**src/rtl/alu_operand_seq.sv**
```systemverilog
// alu_operand_seq: input sequencer for the lab-board 4-bit ALU.
// Collects operand A, operand B and the opcode from the slide switches, one
// debounced button press per item. It drives them as registered ALU inputs
// and latches the ALU result and flags for the display stage.
//
// Ports:
//   clk, rst_n          clock, asynchronous active-low reset
//   sw                  operand switches (DATA_W)
//   op_sel              opcode switches (3)
//   btn                 raw "next" push-button (async, bouncy, active-high)
//   a_out, b_out        registered operands to ALU
//   ctrl_out            registered opcode to ALU
//   alu_res/car/of      combinational ALU result and flags
//   res_q, car_q, of_q  latched ALU result and flags
//   valid               latched result belongs to current operand set
//   state_o             FSM state code for debug LEDs
module alu_operand_seq #(
    parameter int unsigned DATA_W          = 4,
    parameter int unsigned DEBOUNCE_CYCLES = 16
) (
    input  logic              clk,
    input  logic              rst_n,
    input  logic [DATA_W-1:0] sw,
    input  logic [2:0]        op_sel,
    input  logic              btn,
    output logic [DATA_W-1:0] a_out,
    output logic [DATA_W-1:0] b_out,
    output logic [2:0]        ctrl_out,
    input  logic [DATA_W-1:0] alu_res,
    input  logic              alu_car,
    input  logic              alu_of,
    output logic [DATA_W-1:0] res_q,
    output logic              car_q,
    output logic              of_q,
    output logic              valid,
    output logic [2:0]        state_o
);

    localparam int unsigned CNT_W = (DEBOUNCE_CYCLES > 1) ? $clog2(DEBOUNCE_CYCLES) : 1;
    localparam logic [CNT_W-1:0] CNT_MAX = CNT_W'(DEBOUNCE_CYCLES - 1);

    typedef enum logic [2:0] {
        IDLE  = 3'd0,
        GOT_A = 3'd1,
        GOT_B = 3'd2,
        EXEC  = 3'd3,
        DONE  = 3'd4
    } state_e;

    // Button synchroniser, debouncer and rising-edge detector
    logic             s1_q, s2_q;
    logic             db_q, db_dly_q;
    logic [CNT_W-1:0] cnt_q;
    logic             press_c;

    always_ff @(posedge clk or negedge rst_n) begin
        if (!rst_n) begin
            s1_q     <= 1'b0;
            s2_q     <= 1'b0;
            db_q     <= 1'b0;
            db_dly_q <= 1'b0;
            cnt_q    <= '0;
        end else begin
            s1_q     <= btn;
            s2_q     <= s1_q;
            db_dly_q <= db_q;
            if (s2_q == db_q) begin
                cnt_q <= '0;
            end else if (cnt_q == CNT_MAX) begin
                db_q  <= s2_q;
                cnt_q <= '0;
            end else begin
                cnt_q <= cnt_q + CNT_W'(1);
            end
        end
    end

    // One-cycle pulse per accepted rising level; releases produce nothing
    assign press_c = db_q & ~db_dly_q;

    // Sequencer state and captured registers
    state_e            state_q, state_d;
    logic [DATA_W-1:0] a_q, a_d, b_q, b_d, res_r_q, res_r_d;
    logic [2:0]        ctrl_q, ctrl_d;
    logic              car_r_q, car_r_d, of_r_q, of_r_d, valid_q, valid_d;

    always_comb begin
        state_d = state_q;
        a_d     = a_q;
        b_d     = b_q;
        ctrl_d  = ctrl_q;
        res_r_d = res_r_q;
        car_r_d = car_r_q;
        of_r_d  = of_r_q;
        valid_d = valid_q;
        case (state_q)
            IDLE: begin
                if (press_c) begin
                    a_d     = sw;
                    state_d = GOT_A;
                end
            end
            GOT_A: begin
                if (press_c) begin
                    b_d     = sw;
                    state_d = GOT_B;
                end
            end
            GOT_B: begin
                if (press_c) begin
                    ctrl_d  = op_sel;
                    state_d = EXEC;
                end
            end
            // ALU inputs settled on the previous edge; a press here is dropped
            EXEC: begin
                res_r_d = alu_res;
                car_r_d = alu_car;
                of_r_d  = alu_of;
                valid_d = 1'b1;
                state_d = DONE;
            end
            // New operand set starts; B and opcode keep old values until recaptured
            DONE: begin
                if (press_c) begin
                    valid_d = 1'b0;
                    a_d     = sw;
                    state_d = GOT_A;
                end
            end
            // Unused encodings recover to IDLE without touching any register
            default: begin
                state_d = IDLE;
            end
        endcase
    end

    always_ff @(posedge clk or negedge rst_n) begin
        if (!rst_n) begin
            state_q <= IDLE;
            a_q     <= '0;
            b_q     <= '0;
            ctrl_q  <= '0;
            res_r_q <= '0;
            car_r_q <= 1'b0;
            of_r_q  <= 1'b0;
            valid_q <= 1'b0;
        end else begin
            state_q <= state_d;
            a_q     <= a_d;
            b_q     <= b_d;
            ctrl_q  <= ctrl_d;
            res_r_q <= res_r_d;
            car_r_q <= car_r_d;
            of_r_q  <= of_r_d;
            valid_q <= valid_d;
        end
    end

    assign a_out    = a_q;
    assign b_out    = b_q;
    assign ctrl_out = ctrl_q;
    assign res_q    = res_r_q;
    assign car_q    = car_r_q;
    assign of_q     = of_r_q;
    assign valid    = valid_q;
    assign state_o  = 3'(state_q);

endmodule

```
**config.mk**
```make
export PLATFORM = ihp-sg13g2
export DESIGN_NAME = alu_operand_seq
export DESIGN_NICKNAME = d
export VERILOG_FILES = /design/src/rtl/alu_operand_seq.sv
export SDC_FILE = /design/constraint.sdc
export NUM_CORES = 1
export LEC_CHECK = 0
export BUFFER_PORTS_ARGS = -buffer_cell sg13g2_buf_4
export CAP_MARGIN = 20
export CELL_PAD_IN_SITES_DETAIL_PLACEMENT = 1
export CELL_PAD_IN_SITES_GLOBAL_PLACEMENT = 1
export CORE_MARGIN = 24
export CORE_UTILIZATION = 45
export CTS_BUF_LIST = sg13g2_buf_16
export DETAILED_ROUTE_END_ITERATION = 12
export PLACE_DENSITY_LB_ADDON = 0.1
export SETUP_SLACK_MARGIN = 0.5
export SLEW_MARGIN = 20
export SYNTH_ARGS = -nofsm -noshare
export SYNTH_HDL_FRONTEND = slang
export SYNTH_SLANG_ARGS = --single-unit
```
**constraint.sdc**
```tcl
create_clock -name clk -period 1.8 [get_ports clk]
set_input_delay 0.18 -clock clk [delete_from_list [all_inputs] [get_ports clk]]
set_output_delay 0.18 -clock clk [all_outputs]
set_load 0.005 [all_outputs]
```
==> results.sh, run 1 <==
export IMPL_antenna_found_initial=0
export IMPL_worstPathRequired_ps=1830
export IMPL_die_height_um=116
export IMPL_p_switching_mw=0.258
export IMPL_finalHoldViolations=0
export IMPL_seq_area_frac_synth_pct=68.9
export IMPL_combPwrFrac_pct=2.5
export IMPL_fin_skew_ps=1.51
export IMPL_first_pass_iters=4
export IMPL_fin_crit_sh_pct=58.0
export IMPL_cts_setup_buffers=0
export IMPL_reg2reg_slack_ps=760
export IMPL_postSynthCellCount=76
export IMPL_startpoint_type="register"
export IMPL_grt_pass1_vias=811
export IMPL_drive_above_1_share_pct=42.5
export IMPL_syn_avg_cell_area_um2=27.1
export IMPL_cts_buffers=9
export IMPL_worst_pin_slew_ps=357
export IMPL_power_density_nw_per_um2=628
export IMPL_clk_pin_slew_ps=20
export IMPL_outcome="completed"
export IMPL_synth_seq_cells=29
export IMPL_vias=726
export IMPL_place_hpwl_mm=3.03
export IMPL_clkSinkCount=29
export IMPL_drv_fanout=0
export IMPL_fmax_mhz=959
export IMPL_placed_area_um2=2610
export IMPL_synth_area_um2=2060
export IMPL_multiInputGateArea_um2=630
export IMPL_root_buffer="buf_16"
export IMPL_boundaryPins=37
export IMPL_timing_hold_ws_ps=114
export IMPL_gp_congestion=0.510
export IMPL_hold_class="in -> reg"
export IMPL_ir_drop_mv=5.59
export IMPL_synth_most_common_cell="dfrbpq_1"
export IMPL_cts_path_max_buffers=2
export IMPL_syn2layout_area_growth_pct=47.0
export IMPL_r2r_end="b_out[3]"
export IMPL_overflow=0
export IMPL_grt_usage_pct=4.23
export IMPL_final_cells=127
export IMPL_drcViolationCount=0
export IMPL_synth_area_leaders="dfrbpq_1, mux2_1, mux2_2, nor2_1, xnor2_1"
export IMPL_p_int_mw=1.64
export IMPL_num_rows=17
export IMPL_die_area_um2=13400
export IMPL_fin_setup_tns_ps=0
export IMPL_grt_max_degree=9
export IMPL_seqPwrFrac_pct=46.9
export IMPL_rsz0062_at_grt="false"
export IMPL_n_fill_cell=228
export IMPL_ant_nets=0
export IMPL_endpoint_kind="register"
export IMPL_htreeDepth=3
export IMPL_fp_dieW_um=116
export IMPL_min_delay_start="btn"
export IMPL_coreArea_um2=4350
export IMPL_slew_headroom_pct=85.8
export IMPL_maxSlewViolCount=0
export IMPL_seq_area_um2=1420
export IMPL_r2r_start="state_o[0]"
export IMPL_viasPerCell=5.72
export IMPL_synth_cell_type_count=23
export IMPL_synth_top_area_share_pct=68.9
export IMPL_design_area_um2=3030
export IMPL_n_antenna_cell=0
export IMPL_min_path_cells=1
export IMPL_setup_viol=0
export IMPL_initial_utilization_pct=47.4
export IMPL_clock_latency_ps=150
export IMPL_path_class="reg -> reg"
export IMPL_taps=0
export IMPL_placed_cells=115
export IMPL_p_leak_nw=102
export IMPL_power_share_clock_pct=50.5
export IMPL_maxCapViolations=0
export IMPL_drt_wl_total_mm=3.79
export IMPL_synth_warnings=1
export IMPL_holdPathEnd="s1_q"
export IMPL_cts_tree="done"
export IMPL_min_period_ps=1040
export IMPL_holdBufCountCts=0
export IMPL_fin_nets=142
export IMPL_post_cts_resized=0
export IMPL_arrival_ps=1080
export IMPL_grt_pass1_wl_mm=5.95
export IMPL_synth_nets=92
export IMPL_netlist_top_cells_count="dfrbpq_1, mux2_1, nor2_1, mux2_2"
export IMPL_worst_path_max_fanout=8
export IMPL_ys_flop_type="dfrbpq_1"
export IMPL_drt_iter0_drc=44
export IMPL_wl_per_cell_um=29.9
export IMPL_rr_worst_depth=3
export IMPL_synth_top_area_cell="dfrbpq_1"
export IMPL_sw_frac_of_total_pct=13.6
export IMPL_port_buffers=36
worst max-delay path by stage:
stage | depth (start not counted) | from | to | slack [ps]
2_1_floorplan | 3 | state_o[0] | b_out[0] | 910
3_3_place_gp | 3 | state_o[0] | b_out[2] | 770
3_5_place_dp | 3 | state_o[0] | b_out[3] | 730
4_1_cts | 3 | state_o[0] | b_out[3] | 740
5_1_grt | 3 | state_o[0] | b_out[3] | 700
6_report | 3 | state_o[0] | b_out[3] | 760
critical path, stage by stage, from the launching register on:
cell,delay [ps]
dfrbpq_1,260
inv_1,70
nor4_2,340
mux2_2,250
power by group through the flow:
stage	registers (mW)	logic (mW)	clock network, mW
after CTS	0.893	0.0495	0.974
after floorplan	0.897	0.00957	0
after detailed placement	0.899	0.0489	0
after global placement	0.898	0.0476	0
final	0.893	0.0482	0.962
after global routing	0.894	0.0529	1.00
cells by family after synthesis:
family | share of synthesized area, %
AOI/OAI and AO/OA | 1.58
xor gates and xnor gates | 2.82
buffers and inverters | 0.528
DFF | 68.9
muxes | 16.2
and+or+nand+nor | 9.95
placed cells by master, fill, tap and decap left out, drive strengths merged:
cell	Yosys	final
inv	2	5
nand2b	2	2
buf	0	48
a21o	1	1
nand3b	1	1
o21ai	1	1
nor2	5	5
xor2	2	2
nor4	1	1
dfrbpq	29	29
and2	1	1
nand4	1	1
mux2	18	18
nor2b	2	2
or2	1	1
xnor2	2	2
nand2	2	2
a22oi	1	1
nor3	3	3
nand3	1	1
routing by layer:
layer / up-vias / global-route usage, % / wire [um] / share of wire, %
Metal5: - / 0 / 0 / 0
Metal4: 0 / 0 / 2 / 0.053
Metal3: 2 / 6.58 / 1720 / 45
Metal2: 331 / 10.9 / 2070 / 55
Metal1: 393 / - / - / -
flip-flops by register name, indices dropped and copies added (netlist names):
signal / count
ctrl_out: 3
cnt_q: 4
state_o: 3
db_dly_q: 1
s1_q: 1
of_q: 1
db_q: 1
valid: 1
b_out: 4
s2_q: 1
res_q: 4
a_out: 4
car_q: 1
per-stage QoR:
stage	utilization, %	total power [mW]	worst slack, ps
after floorplan	-	0.907	908
after global placement	59.9	0.945	769
after detailed placement	59.9	0.948	732
after CTS	69.7	1.92	738
after global routing	69.7	1.95	695
final	69.7	1.90	757
final cells by class:
class / count / share of cell area, %
Sequential cell: 29 / 46.9
Clock inverter: 3 / 0.539
Inverter: 2 / 0.359
Timing Repair Buffer: 39 / 18.0
Multi-Input combinational cell: 45 / 20.8
Clock buffer: 9 / 13.5
Power figures use the tool's default switching activity.
==> run 2, diff against run 1 <==
CORE_UTILIZATION = 38   (was 45)
clock period = 0.9 ns   (was 1.8 ns; I/O delays follow)
==> run 2 against run 1 <==
Compared with the run above:
- via count rose by 27%
- wire length rose by 43%
- worst hold slack got worse by 92 ps
- core utilization rose by 4.7 points
- clock-buffer cell count did not move
- first-iteration DRC count rose by 41%
- combinational power rose to 3.0 times the previous value
- maximum frequency rose by 19%
- worst setup slack got worse by 730 ps
- die area rose by 11%
- clock skew barely moved
- register-to-register slack got worse by 730 ps
- largest cell class unchanged
- largest power group unchanged
==> results.sh, run 2 (synthesized netlist as in run 1, its figures left out) <==
export IMPL_outcome="completed"
export IMPL_cp_slowest_cell="mux2_2"
export IMPL_grt_pass1_vias=1048
export IMPL_crit_family="simple AND/OR/NAND/NOR gates"
export IMPL_antenna_found_initial=0
export IMPL_final_cells=170
export IMPL_root_buffer="buf_16"
export IMPL_taps=0
export IMPL_drcViolationCount=0
export IMPL_drt_iter0_drc=62
export IMPL_viasPerCell=5.41
export IMPL_initial_utilization_pct=41.2
export IMPL_fmax_mhz=1140
export IMPL_worst_path_max_fanout=5
export IMPL_fin_setup_tns_ps=0
export IMPL_fin_crit_sh_pct=97.1
export IMPL_fin_nets=181
export IMPL_gp_congestion=0.496
export IMPL_min_period_ps=874
export IMPL_worstPathRequired_ps=930
export IMPL_place_hpwl_mm=3.15
export IMPL_wl_per_cell_um=31.8
export IMPL_power_density_nw_per_um2=1060
export IMPL_first_pass_iters=4
export IMPL_ir_drop_mv=9.52
export IMPL_coreArea_um2=5000
export IMPL_startpoint_type="register"
export IMPL_drt_wl_total_mm=5.41
export IMPL_worst_pin_slew_ps=170
export IMPL_arrival_ps=910
export IMPL_cts_tree="done"
export IMPL_endpoint_kind="register"
export IMPL_slowest_delay_ps=180
export IMPL_vias=920
export IMPL_path_class="reg -> reg"
export IMPL_cts_buffers=9
export IMPL_drive_above_1_share_pct=59.4
export IMPL_min_delay_start="btn"
export IMPL_p_leak_nw=112
export IMPL_clkSinkCount=29
export IMPL_drv_fanout=0
export IMPL_grt_pass1_wl_mm=7.97
export IMPL_crit_start="db_dly_q"
export IMPL_maxSlewViolCount=0
export IMPL_r2r_start="db_dly_q"
export IMPL_die_area_um2=14800
export IMPL_die_height_um=122
export IMPL_path_cells="nand2b_2 -> nor4_2 -> buf_8 -> mux2_2"
export IMPL_crit_buf_inv=1
export IMPL_ant_nets=0
export IMPL_mostFrequentLayoutCells="buf_1, buf_8, dfrbpq_2"
export IMPL_num_rows=18
export IMPL_clk_pin_slew_ps=20
export IMPL_final_common_cell="buf_1"
export IMPL_grt_usage_pct=5.29
export IMPL_rsz0062_at_grt="true"
export IMPL_port_buffers=36
export IMPL_cts_path_max_buffers=2
export IMPL_maxCapViolations=0
export IMPL_boundaryPins=37
export IMPL_htreeDepth=3
export IMPL_placed_cells=120
export IMPL_finalHoldViolations=0
export IMPL_slew_headroom_pct=93.2
export IMPL_overflow=0
export IMPL_syn2layout_area_growth_pct=80.3
export IMPL_grt_max_degree=9
export IMPL_fp_dieW_um=122
export IMPL_fin_skew_ps=1.45
export IMPL_n_antenna_cell=0
export IMPL_hold_class="in -> reg"
export IMPL_reg2reg_slack_ps=30
export IMPL_clock_latency_ps=160
export IMPL_setup_viol=0
[run 2: changes by cell type in the layout (fill, tap and decap cells not counted), sizes merged]
cell	change
buf	+39
inv	+4
[run 2: area by class of cell]
type	instances	area, um^2
clock inverters	7	38.1
repair buffers	78	1130
inverters	2	12.7
multi-input cells	45	659
fillers	248	1280
flip-flops and latches	29	1470
clock buffers	9	408
[run 2: stage by stage]
step / hold WS [ps] / setup WS, ps / power, mW / instance area [um^2] / util [%]
5_1_grt: 13.7 / -34.6 / 4.03 / 3720 / 74.4
4_1_cts: 15.3 / 42.2 / 3.92 / 3620 / 72.4
3_3_place_gp: 182 / 74.8 / 1.90 / 2700 / 54.0
3_5_place_dp: 183 / 44.3 / 1.91 / 2700 / 54.0
2_1_floorplan: 122 / 46.1 / 1.82 / 2090 / -
6_report: 21.8 / 26.3 / 3.94 / 3720 / 74.4
[run 2: layer usage]
metal,track usage (%),wire (um)
Metal3,8.16,2330
Metal5,0,0
Metal2,13.4,3000
Metal4,0.226,77
[run 2: what timing repair did]
| item | 4_1_cts | 5_1_grt |
|---|---|---|
| pin swaps | 5 | 2 |
| gates resized for setup | 46 | 9 |
| endpoints found under the setup margin | 55 | 54 |
| setup buffers | 28 | 6 |
| hold buffers | 0 | 0 |
[run 2: final timing paths]
kind                                 end  cells past startpoint
worst max-delay path            b_out[1]                      4
worst min-delay path                s1_q                      1
worst max register to register  b_out[1]                      4
worst min register to register      s2_q                      0
max in group asynchronous       b_out[1]                      2
min in group asynchronous       a_out[2]                      1
[run 2: power breakdown]
group          internal (mW)  switching (mW)
Sequential              1.78          0.0176
Combinational         0.0936          0.0528
Clock                   1.47           0.517
==> run 3, diff against run 2 <==
BUFFER_PORTS_ARGS = -buffer_cell sg13g2_buf_2   (was -buffer_cell sg13g2_buf_4)
GPL_TIMING_DRIVEN = 0   (was unset)
==> run 3 against run 2 <==
Compared with the run above:
- the flow now finishes with violations (setup timing)
- die area unchanged
- total power is 0.16% lower
- critical path depth stayed put
- sequential power barely moved
- sequential cell count is the same
- final area shrank 7.5%
- final cell count rose by 2.4%
- critical path type unchanged
- largest cell class unchanged
==> results.sh, run 3 (synthesized netlist as in run 1, its figures left out) <==
export IMPL_slew_headroom_pct=92.8
export IMPL_clkSinkCount=29
export IMPL_first_pass_iters=3
export IMPL_cts_path_max_buffers=2
export IMPL_placed_area_um2=2450
export IMPL_num_rows=18
export IMPL_place_hpwl_mm=3.03
export IMPL_p_leak_nw=115
export IMPL_outcome="finished, violations left"
export IMPL_drt_wl_total_mm=5.36
export IMPL_n_antenna_cell=0
export IMPL_cts_tree="done"
export IMPL_viasPerCell=5.50
export IMPL_min_period_ps=902
export IMPL_drcViolationCount=0
export IMPL_place_ws_ps=-66.7
export IMPL_finalWorstSetupSlack_ps=-1.74
export IMPL_vias=957
export IMPL_gp_congestion=0.488
export IMPL_syn2layout_area_growth_pct=66.7
export IMPL_worst_pin_slew_ps=180
export IMPL_ir_drop_mv=10.4
export IMPL_grt_pass1_wl_mm=7.56
export IMPL_clk_pin_slew_ps=20
export IMPL_ant_nets=0
export IMPL_violations="setup timing"
export IMPL_fmax_mhz=1110
export IMPL_crit_family="simple AND/OR/NAND/NOR gates"
export IMPL_hold_class="in -> reg"
export IMPL_die_area_um2=14800
export IMPL_rr_worst_depth=4
export IMPL_drv_fanout=0
export IMPL_min_path_cells=1
export IMPL_rsz0062_at_grt="true"
export IMPL_arrival_ps=940
export IMPL_fin_crit_sh_pct=100
export IMPL_worstSetupPathDepth=4
export IMPL_maxSlewViolCount=0
export IMPL_fp_dieW_um=122
export IMPL_wl_metal3_mm=2.33
export IMPL_n_fill_cell=291
export IMPL_taps=0
export IMPL_path_class="reg -> reg"
export IMPL_initial_utilization_pct=41.2
export IMPL_endpoint_kind="register"
export IMPL_path_cells="nand2b_2 -> nor4_2 -> buf_8 -> mux2_2"
export IMPL_die_height_um=122
export IMPL_setup_viol=1
export IMPL_port_buffers=36
export IMPL_cts_buffers=9
export IMPL_holdBufCountCts=0
export IMPL_placed_cells=117
export IMPL_drt_iter0_drc=50
export IMPL_fin_skew_ps=4.05
export IMPL_final_cells=174
export IMPL_grt_max_degree=9
export IMPL_timing_hold_ws_ps=21.3
export IMPL_fin_util_pct=68.8
export IMPL_final_common_cell="buf_2"
export IMPL_cp_slowest_cell="dfrbpq_1"
export IMPL_maxCapViolations=0
export IMPL_grt_pass1_vias=1076
export IMPL_wl_metal4_um=49
export IMPL_antenna_found_initial=0
export IMPL_wl_per_cell_um=30.8
export IMPL_grt_usage_pct=5.06
export IMPL_startpoint_type="register"
export IMPL_design_area_um2=3440
export IMPL_worstPathRequired_ps=940
export IMPL_worst_path_max_fanout=5
export IMPL_overflow=0
export IMPL_power_density_nw_per_um2=1140
export IMPL_crit_buf_inv=1
export IMPL_mostFrequentLayoutCells="buf_2, buf_1, dfrbpq_1"
export IMPL_drive_above_1_share_pct=50.0
export IMPL_coreArea_um2=5000
export IMPL_boundaryPins=37
export IMPL_wirelength_metal2_mm=2.98
export IMPL_root_buffer="buf_16"
export IMPL_finalHoldViolations=0
export IMPL_fin_nets=185
export IMPL_htreeDepth=3
export IMPL_slowest_delay_ps=180
export IMPL_clock_latency_ps=160
==> run 3: worst paths after layout <==
path	start	end	slack [ps]
setup / recovery	db_dly_q	b_out[3]	-2
hold / removal	btn	s1_q	20
setup reg to reg	db_dly_q	b_out[3]	-2
hold reg to reg	s1_q	s2_q	190
max in group asynchronous	rst_n	a_out[1]	500
min in group asynchronous	rst_n	cnt_q[2]	330
==> run 3: layout make-up <==
type                       instances  area [um^2]  area share [%]
clock buffer                       9          408            11.9
sequential                        29         1440            42.0
timing repair buffer              82          882            25.7
multi-input combinational         45          651            19.0
inverter                           2         12.7           0.370
clock inverter                     7         38.1            1.11
==> run 3: per-stage QoR <==
step | total power, mW | setup TNS (ps)
after floorplan | 1.82 | 0
after global placement | 1.87 | -301
after detailed placement | 1.88 | -250
after CTS | 3.90 | 0
after global routing | 4.04 | -527
final | 3.93 | -1.74
==> run 3: where the power goes <==
| group | switching (mW) | internal, mW | total [mW] |
|---|---|---|---|
| logic | 0.0498 | 0.0749 | 0.125 |
| registers | 0.0154 | 1.78 | 1.79 |
| clock network | 0.539 | 1.47 | 2.01 |
==> run 3: layer usage <==
| metal | share of wire [%] | global-route usage (%) |
|---|---|---|
| Metal5 | 0 | 0 |
| Metal4 | 0.91 | 0.291 |
| Metal2 | 56 | 13.2 |
| Metal3 | 43 | 7.49 |
==> run 3: what timing repair did <==
| item | CTS | global route |
|---|---|---|
| setup buffers | 34 | 7 |
| endpoints found under the setup margin | 76 | 53 |
| gates resized for setup | 14 | 19 |
| pin swaps | 7 | 6 |
